===== src/rtl/sequential_divider_pkg.sv =====
// Shared ALU definitions: divider FSM states and the default operand width.
package sequential_divider_pkg;
  localparam int DEF_WIDTH = 16;

  typedef enum logic [1:0] {
    IDLE = 2'd0,
    RUN  = 2'd1,
    DONE = 2'd2
  } div_state_t;
endpackage


===== src/rtl/sequential_divider_if.sv =====
// Request/result bundle for the sequential divider; master drives operands, slave returns results.
interface sequential_divider_if
  import sequential_divider_pkg::*;
#(
  parameter int l = DEF_WIDTH
) ();
  logic         Start;
  logic [l-1:0] X;
  logic [l-1:0] Y;
  logic         Busy;
  logic         Done;
  logic [l-1:0] Quotient;
  logic [l-1:0] Remainder;
  logic         DivByZero;

  modport master (
    output Start, X, Y,
    input  Busy, Done, Quotient, Remainder, DivByZero
  );

  modport slave (
    input  Start, X, Y,
    output Busy, Done, Quotient, Remainder, DivByZero
  );
endinterface


===== src/rtl/sequential_divider_div_step.sv =====
// One combinational restoring-division step: shift in a dividend bit, compare, conditionally subtract.
module div_step
  import sequential_divider_pkg::*;
#(
  parameter int l = DEF_WIDTH
) (
  input  logic [l:0]   rem_in,
  input  logic         dividend_bit,
  input  logic [l-1:0] divisor,
  output logic [l:0]   rem_out,
  output logic         q_bit
);
  logic [l+1:0] shifted;
  logic [l:0]   diff;

  // The compare uses the full shifted value so no bit is dropped before the decision.
  always_comb begin
    shifted = {rem_in, dividend_bit};
    q_bit   = (shifted >= {2'b00, divisor});
    diff    = shifted[l:0] - {1'b0, divisor};
    rem_out = q_bit ? diff : shifted[l:0];
  end
endmodule


===== src/rtl/sequential_divider.sv =====
// Unsigned l-bit restoring divider, one quotient bit per clock, l cycles busy per request.
// Divide-by-zero completes on the accepting edge; results hold until the next completion.
module sequential_divider
  import sequential_divider_pkg::*;
#(
  parameter int l = DEF_WIDTH
) (
  input  logic          clk,
  input  logic          rst_n,
  sequential_divider_if.slave bus
);
  localparam int CW = $clog2(l) + 1;

  div_state_t   state, state_nxt;
  logic [l-1:0] dividend;
  logic [l-1:0] divisor;
  logic [l:0]   rem;
  logic [CW-1:0] count;
  logic [l-1:0] quo_q;
  logic [l-1:0] rem_q;
  logic         dbz_q;

  logic         accept;
  logic         last_step;
  logic         step_q_bit;
  logic [l:0]   rem_nxt;

  div_step #(.l(l)) u_step (
    .rem_in       (rem),
    .dividend_bit (dividend[l-1]),
    .divisor      (divisor),
    .rem_out      (rem_nxt),
    .q_bit        (step_q_bit)
  );

  always_ff @(posedge clk or negedge rst_n) begin
    if (!rst_n) state <= IDLE;
    else        state <= state_nxt;
  end

  always_comb begin
    state_nxt = state;
    accept    = 1'b0;
    last_step = 1'b0;
    case (state)
      IDLE, DONE: begin
        if (bus.Start) begin
          accept    = 1'b1;
          state_nxt = (bus.Y == '0) ? DONE : RUN;
        end else if (state == DONE) begin
          state_nxt = IDLE;
        end
      end
      RUN: begin
        if (count == CW'(l - 1)) begin
          last_step = 1'b1;
          state_nxt = DONE;
        end
      end
      default: state_nxt = IDLE;
    endcase
  end

  // The dividend register doubles as the quotient accumulator: bits leave at the top, quotient bits enter at the bottom.
  always_ff @(posedge clk or negedge rst_n) begin
    if (!rst_n) begin
      dividend <= '0;
      divisor  <= '0;
      rem      <= '0;
      count    <= '0;
      quo_q    <= '0;
      rem_q    <= '0;
      dbz_q    <= 1'b0;
    end else if (accept) begin
      dividend <= bus.X;
      divisor  <= bus.Y;
      rem      <= '0;
      count    <= '0;
      if (bus.Y == '0) begin
        quo_q <= '1;
        rem_q <= bus.X;
        dbz_q <= 1'b1;
      end
    end else if (state == RUN) begin
      dividend <= {dividend[l-2:0], step_q_bit};
      rem      <= rem_nxt;
      count    <= count + 1'b1;
      if (last_step) begin
        quo_q <= {dividend[l-2:0], step_q_bit};
        rem_q <= rem_nxt[l-1:0];
        dbz_q <= 1'b0;
      end
    end
  end

  assign bus.Busy      = (state == RUN);
  assign bus.Done      = (state == DONE);
  assign bus.Quotient  = quo_q;
  assign bus.Remainder = rem_q;
  assign bus.DivByZero = dbz_q;
endmodule


===== src/flat_wrapper.sv =====
// flat-port wrapper written by rule: the top's interface ports become plain ports
module sequential_divider_flat import sequential_divider_pkg::*;
#(
  parameter int l = DEF_WIDTH
)
  (clk, rst_n, bus_Start, bus_X, bus_Y, bus_Busy, bus_Done, bus_Quotient, bus_Remainder, bus_DivByZero);
  sequential_divider_if #(.l(l)) bus_i ();
  input  logic clk;
  input  logic rst_n;
  input wire logic [$bits(bus_i.Start)-1:0] bus_Start;
  input wire logic [$bits(bus_i.X)-1:0] bus_X;
  input wire logic [$bits(bus_i.Y)-1:0] bus_Y;
  output wire logic [$bits(bus_i.Busy)-1:0] bus_Busy;
  output wire logic [$bits(bus_i.Done)-1:0] bus_Done;
  output wire logic [$bits(bus_i.Quotient)-1:0] bus_Quotient;
  output wire logic [$bits(bus_i.Remainder)-1:0] bus_Remainder;
  output wire logic [$bits(bus_i.DivByZero)-1:0] bus_DivByZero;
  assign bus_i.Start = bus_Start;
  assign bus_i.X = bus_X;
  assign bus_i.Y = bus_Y;
  assign bus_Busy = bus_i.Busy;
  assign bus_Done = bus_i.Done;
  assign bus_Quotient = bus_i.Quotient;
  assign bus_Remainder = bus_i.Remainder;
  assign bus_DivByZero = bus_i.DivByZero;
  sequential_divider #(.l(l)) u_core (.clk(clk), .rst_n(rst_n), .bus(bus_i));
endmodule

===== config.mk =====
export PLATFORM = asap7
export DESIGN_NAME = sequential_divider_flat
export DESIGN_NICKNAME = d
export VERILOG_FILES = /design/src/rtl/sequential_divider_pkg.sv /design/src/rtl/sequential_divider_if.sv /design/src/rtl/sequential_divider_div_step.sv /design/src/rtl/sequential_divider.sv /design/src/flat_wrapper.sv
export SDC_FILE = /design/constraint.sdc
export NUM_CORES = 1
export LEC_CHECK = 0
export BUFFER_PORTS_ARGS = -buffer_cell BUFx2_ASAP7_75t_R
export CAP_MARGIN = 0
export CORE_MARGIN = 2
export CORE_UTILIZATION = 55
export CORNER = BC
export CTS_BUF_LIST = BUFx8_ASAP7_75t_R
export DETAILED_ROUTE_END_ITERATION = 10
export PLACE_DENSITY = 0.87
export SLEW_MARGIN = 5
export SYNTH_ARGS = -nofsm -noshare
export SYNTH_HDL_FRONTEND = slang
export SYNTH_SLANG_ARGS = --single-unit

===== constraint.sdc =====
# times in ps, capacitances in fF
create_clock -name clk -period 270 [get_ports clk]
set_clock_uncertainty 10 [all_clocks]
set_input_delay 0 -clock clk [delete_from_list [all_inputs] [get_ports clk]]
set_output_delay 0 -clock clk [all_outputs]
set_load 1 [all_outputs]

-- Word-level counts from Yosys, hierarchy flattened
Index checks and enable logic that the tools add are counted.
- input port bits: 35
- flip-flop bits (word level): 89
- add/subtract/negate cells: 2
- multiplexer cells: 28
- magnitude comparators: 1
- equality and inequality tests: 6
- reductions and logical operators: 7
- operator list (kind ; number):
    two-way mux 16 bit ; 10
    two-way mux 17 bit ; 3
    >= comparator 18 x 16 -> 1 bit ; 1
    subtractor 17 x 16 -> 17 bit ; 1
    logical NOT 16 bit ; 1
    two-way mux 5 bit ; 2
    two-way mux 1 bit ; 8
    two-way mux 2 bit ; 4
    adder 5 x 1 -> 5 bit (second input constant) ; 1
    == test 5 x 4 -> 1 bit (second input constant) ; 1
    case mux 2 bit (2 select lines) ; 1
    nonzero test 2 bit ; 2
    != test 3 bit (second input constant) ; 1
    AND reduction 3 bit ; 1
    == test 2 x 1 -> 1 bit (second input constant) ; 1
    == test 2 bit (second input constant) ; 1
    logical NOT 2 bit ; 1
    != test 2 x 1 -> 1 bit (second input constant) ; 1
    != test 2 bit (second input constant) ; 1
    AND reduction 2 bit ; 1
    OR reduction 2 bit ; 1

-- Longest topological paths before layout
- depth in word-level cells: 6
- depth in mapped cells: 12
- mapped depth without buffers: 11

-- Modules after synthesis
A second synthesis with hierarchy kept.
- cells, all modules: 565
- area, all modules: 80.496 sq um
- modules (own cells, without submodules) (module ; area an instance (sq um) ; cells each ; times used ; sequential area each (sq um)):
    sequential_divider ; 56.177 ; 354 ; 1 ; 33.738
    div_step ; 24.319 ; 211 ; 1 ; 0.000

-- Worst setup path after synthesis
OpenSTA, ideal clock, no wires.
- path type: register to register
- start: register u_core.divisor[0]
- end: register u_core.rem_q[10], in the netlist u_core.bus.Remainder[10]
- cell stages (with the launch flop): 13
- required time: 245.3 ps
- library setup time: 14.7 ps
- data arrival time: 284.5 ps
- path buffers: 1
- slack: -39.2 ps
- clock period less this slack: 309.2 ps
- path through: DFFASRHQNx1 -> INVx1 -> AND2x2 -> FAx1 -> AO21x1 -> AO221x1 -> AND4x1 -> OA211x2 -> BUFx3 -> OA211x2 -> XNOR2x1 -> AO221x1 -> OA21x2
- word-level cells in the longest chain between the ends: 5
- elaborated cells on any way between the ends: 6
- ends and longest elaborated chain (what ; line ; text):
    start: declaration ; sequential_divider.sv:16 ; logic [l-1:0] divisor;
    start signal: assignment ; sequential_divider.sv:76 ; divisor <= bus.Y;
    subtractor 17 x 16 -> 17 bit or >= comparator 18 x 16 -> 1 bit (tied branches) ; sequential_divider_div_step.sv:20, sequential_divider_div_step.sv:19 ;
    two-way mux 17 bit * ; sequential_divider_div_step.sv:21 ; rem_out = q_bit ? diff : shifted[l:0];
    two-way mux 16 bit * ; sequential_divider.sv:88 ; if (last_step) begin
    two-way mux 16 bit * ; sequential_divider.sv:84 ; end else if (state == RUN) begin
    two-way mux 16 bit * ; sequential_divider.sv:74 ; end else if (accept) begin
    end signal: assignment ; sequential_divider.sv:81 ; rem_q <= bus.X;
    end signal: assignment ; sequential_divider.sv:90 ; rem_q <= rem_nxt[l-1:0];
    end: declaration ; sequential_divider.sv:20 ; logic [l-1:0] rem_q;
Every way passes the cells marked *; elsewhere a longest branch is shown, timed or not. The select of a mux whose other input is x is not followed.
A chain may end at the register's enable or synchronous reset.

-- Worst setup path in the final report
- start: register u_core.divisor[0]
- end: register u_core.rem_q[4], in the netlist u_core.bus.Remainder[4]
The elaborated chain is that of the path after synthesis.

==> results.toml <==
[status]
outcome = "complete, but fails checks"
violations = "setup timing"

[sta]
timing.fmax_ghz = 3.32
fin_crit_ps = 301
rsz0062_at_grt = "yes"
tns_ps = -588
setup-violations-final = 31
slew_viol_final = 0
relSlewSlack_pct = 61.7
worst_slack_ps = -31.0
min_period_over_period_pct = 111
hold_violations = 0
worstMarginPinSlew_ps = 122

[global_routing]
globalRouteOverflowTotal = 0
grt_usage_pct = 10.4
grt_max_degree = 57
grt_pass1_vias = 6582
grt_pass1_wl_microns = 3490

[detailed_routing]
ant_nets = 0
drt_wl_total_microns = 2260
via_per_inst = 7.39
vias = 7127
drtIter0Drc = 354
wire_per_inst_microns = 2.34
drtPass1Iterations = 4
m4_length_microns = 329
top_layer_used = "M5"
wl_m2_microns = 568
drc = 0
wl_m3_microns = 1260

[final_layout]
nNetsFinal = 909
antenna_cells = 0
final_layout_size_suffix_gt1_share_pct = 43.5
fin_util_pct = 76.0
area_delta_synth_final_pct = 32.3

[floorplanning]
row_count = 43
start_util_pct = 57.4
die_h_microns = 16.0
die_w_microns = 16.0
dieArea_sq_um = 257
io_pins = 70
core_sq_um = 139

[pwr]
pwr-share-seq_pct = 23.4
pwr-share-comb_pct = 68.4
leakagePower_uw = 0.0570
p_switching_uw = 1800
power_density_nw_per_um2 = 43800
clockPowerShare_pct = 8.2
netSwitchingFraction_pct = 38.9
intPower_uw = 2820
ir_drop_v = 0.0126

[setup_path]
end_kind = "flop"
critPathArrivalTime_ps = 320
cp.required_ps = 289
start_kind = "flop"
worstSetupPathType = "reg2reg"
crit_fanout = 7

[synthesis]
synthSimpleGateAreaFrac_pct = 16.6
synth_comb_area_leader = "compound AO/OA/AOI/OAI gates"
yosysUniqueCellTypes = 39
ys.flop_type = "DFFASRHQNx1"
syn-instance-count = 557
synth_compound_area_share_pct = 23.9
synthArstFlopShare_pct = 100
avgSynthCellArea_sq_um = 0.143
yosys.area_share.adder_pct = 1.25
ys_ff_latch = 89
ys_seq_area_share_pct = 42.4
synth_xor_area_share_pct = 8.24
syn-cell-area_sq_um = 79.6
ys_warn_count = 1

[job]
cap_violations = 0

[min_path]
hp-class = "in2reg"

[cts]
cts-htree-levels = 3
root_buffer = "BUFx8"
cts-buffers-inserted = 9
worstSkewPairLatency_ps = 43
cts_sinks = 89
cts.path.max_buffers = 2
cts.clk_slew.worst_paths_ps = 14
cts_tree = "done"

[placed_design]
gp_congestion = 0.589
numPortBuffers = 69
hpwl_microns = 1440
## state kept, by name (all words and copies together) (netlist names)
signal	count
u_core.count	5
u_core.bus.Remainder	16
u_core.state	2
u_core.bus.DivByZero	1
u_core.rem	17
u_core.divisor	16
u_core.bus.Quotient	16
u_core.dividend	16
## worst max-delay path: stages, from the launching register on
cell,delay [ps]
DFFASRHQNx1,43
INVx1,9
AND2x2,18
FAx1,19
AO21x1,18
AO221x1,21
AND4x1,26
OA211x2,29
BUFx6f,17
OA21x2,17
XNOR2x1,18
AO221x1,24
OA21x2,17
## through the flow
| stage | hold slack [ps] | setup WS (ps) | power (uW) | area [sq um] | cells |
|---|---|---|---|---|---|
| 5_1_grt | 3.13 | -35.2 | 4720 | 105 | 964 |
| 4_1_cts | 0.901 | -23.5 | 4500 | 105 | 961 |
| 3_5_place_dp | 6.34 | -28.9 | 4020 | 94.5 | 835 |
| 3_3_place_gp | 6.12 | -23.9 | 3970 | 94.5 | 835 |
| 2_1_floorplan | -26.9 | -31.5 | 3420 | 83.6 | 645 |
| 6_report | 4.17 | -31.0 | 4610 | 105 | 964 |
## routing by layer
metal  vias to the layer above  global-route usage [%]
M1                        2469                       -
M2                        3688                    19.9
M3                         838                    24.4
M4                         132                    2.50
M5                           0                    3.24
M6                           0                       0
M7                           -                       0
## area by class of cell
type	count	area, sq um
tap	86	2.51
multi-input combinational	355	40.0
timing repair buffer	246	19.3
clock buffer	10	1.75
fill	530	33.2
tie	89	3.89
clock inverter	6	0.510
sequential	89	33.7
inverter	83	3.65
## placed cells by master, fill, tap and decap left out, types with 2 or more instances in the layout
| master | n |
|---|---|
| BUFx3 | 66 |
| NAND2x1 | 14 |
| TIEHIx1 | 89 |
| AO221x1 | 24 |
| AND2x4 | 3 |
| AND3x1 | 55 |
| INVx5 | 3 |
| BUFx6f | 5 |
| MAJx2 | 6 |
| XOR2x2 | 5 |
| XNOR2x2 | 25 |
| BUFx2 | 174 |
| AND2x2 | 23 |
| AND4x1 | 3 |
| NOR2x1 | 14 |
| INVx1 | 83 |
| BUFx8 | 10 |
| OA22x2 | 5 |
| NOR2x2 | 2 |
| AO22x1 | 7 |
| AOI22x1 | 3 |
| OA31x2 | 4 |
| OAI21x1 | 6 |
| AO21x1 | 43 |
| AO32x1 | 17 |
| AOI21x1 | 17 |
| OR4x1 | 9 |
| OR3x1 | 10 |
| OR2x2 | 7 |
| OA211x2 | 10 |
| DFFASRHQNx1 | 89 |
| XNOR2x1 | 10 |
| OA21x2 | 25 |
## worst paths after layout
| kind | slack, ps | depth (start not counted) | endpoint | from |
|---|---|---|---|---|
| max in group asynchronous | 195 | 6 | u_core.dividend[9]$_DFFE_PN0P_ | rst_n |
| worst max-delay path | -31 | 12 | u_core.bus.Remainder[4]$_DFFE_PN0P_ | u_core.divisor[0]$_DFFE_PN0P_ |
| min in group asynchronous | 5 | 6 | u_core.divisor[1]$_DFFE_PN0P_ | rst_n |
| worst min-delay path | 4 | 5 | u_core.bus.Remainder[13]$_DFFE_PN0P_ | bus_X[13] |
| worst min register to register | 28 | 1 | u_core.bus.Quotient[11]$_DFFE_PN0P_ | u_core.dividend[10]$_DFFE_PN0P_ |
| worst max register to register | -31 | 12 | u_core.bus.Remainder[4]$_DFFE_PN0P_ | u_core.divisor[0]$_DFFE_PN0P_ |
## power groups by stage
stage | clock (uW) | combinational (uW) | sequential [uW]
CTS | 371 | 3050 | 1070
global route | 394 | 3230 | 1090
finish | 378 | 3150 | 1080
floorplan | 0 | 2330 | 1090
detailed placement | 0 | 2930 | 1090
global placement | 0 | 2890 | 1080
## cells in the mapped netlist, types with 7 or more instances
cell type | number | share of area [%]
XNOR2x2 | 25 | 5.0
DFFASRHQNx1 | 89 | 42
OR3x1 | 10 | 1.1
OR4x1 | 9 | 1.2
OR2x2 | 7 | 0.77
AND2x2 | 24 | 2.6
OA21x2 | 25 | 3.2
AO32x1 | 17 | 2.5
AO21x1 | 43 | 4.7
AO22x1 | 7 | 1.2
NOR2x1 | 14 | 1.5
XNOR2x1 | 10 | 2.2
OA211x2 | 10 | 1.5
BUFx2 | 26 | 2.4
NAND2x1 | 14 | 1.5
AND3x1 | 55 | 6.0
INVx1 | 83 | 4.6
AO221x1 | 24 | 4.4
AOI21x1 | 17 | 2.5
## cell families (layout without fill, tap and decap cells)
family	Yosys count	after routing
other cells	1	89
xor+xnor	40	40
simple gates	144	145
flops	89	89
compound gates	163	163
buf+inv	113	345
fa+ha+maj	7	7
## repair_timing
action | in CTS | in global routing
pin swaps | 5 | 14
hold endpoints to repair | 81 | 2
setup buffers | 5 | 3
gates cloned | 1 | 0
hold buffers | 104 | 1
setup endpoints to repair | 32 | 33
gates resized for setup | 5 | 2
Note: power is estimated with default switching activity, not from simulation.
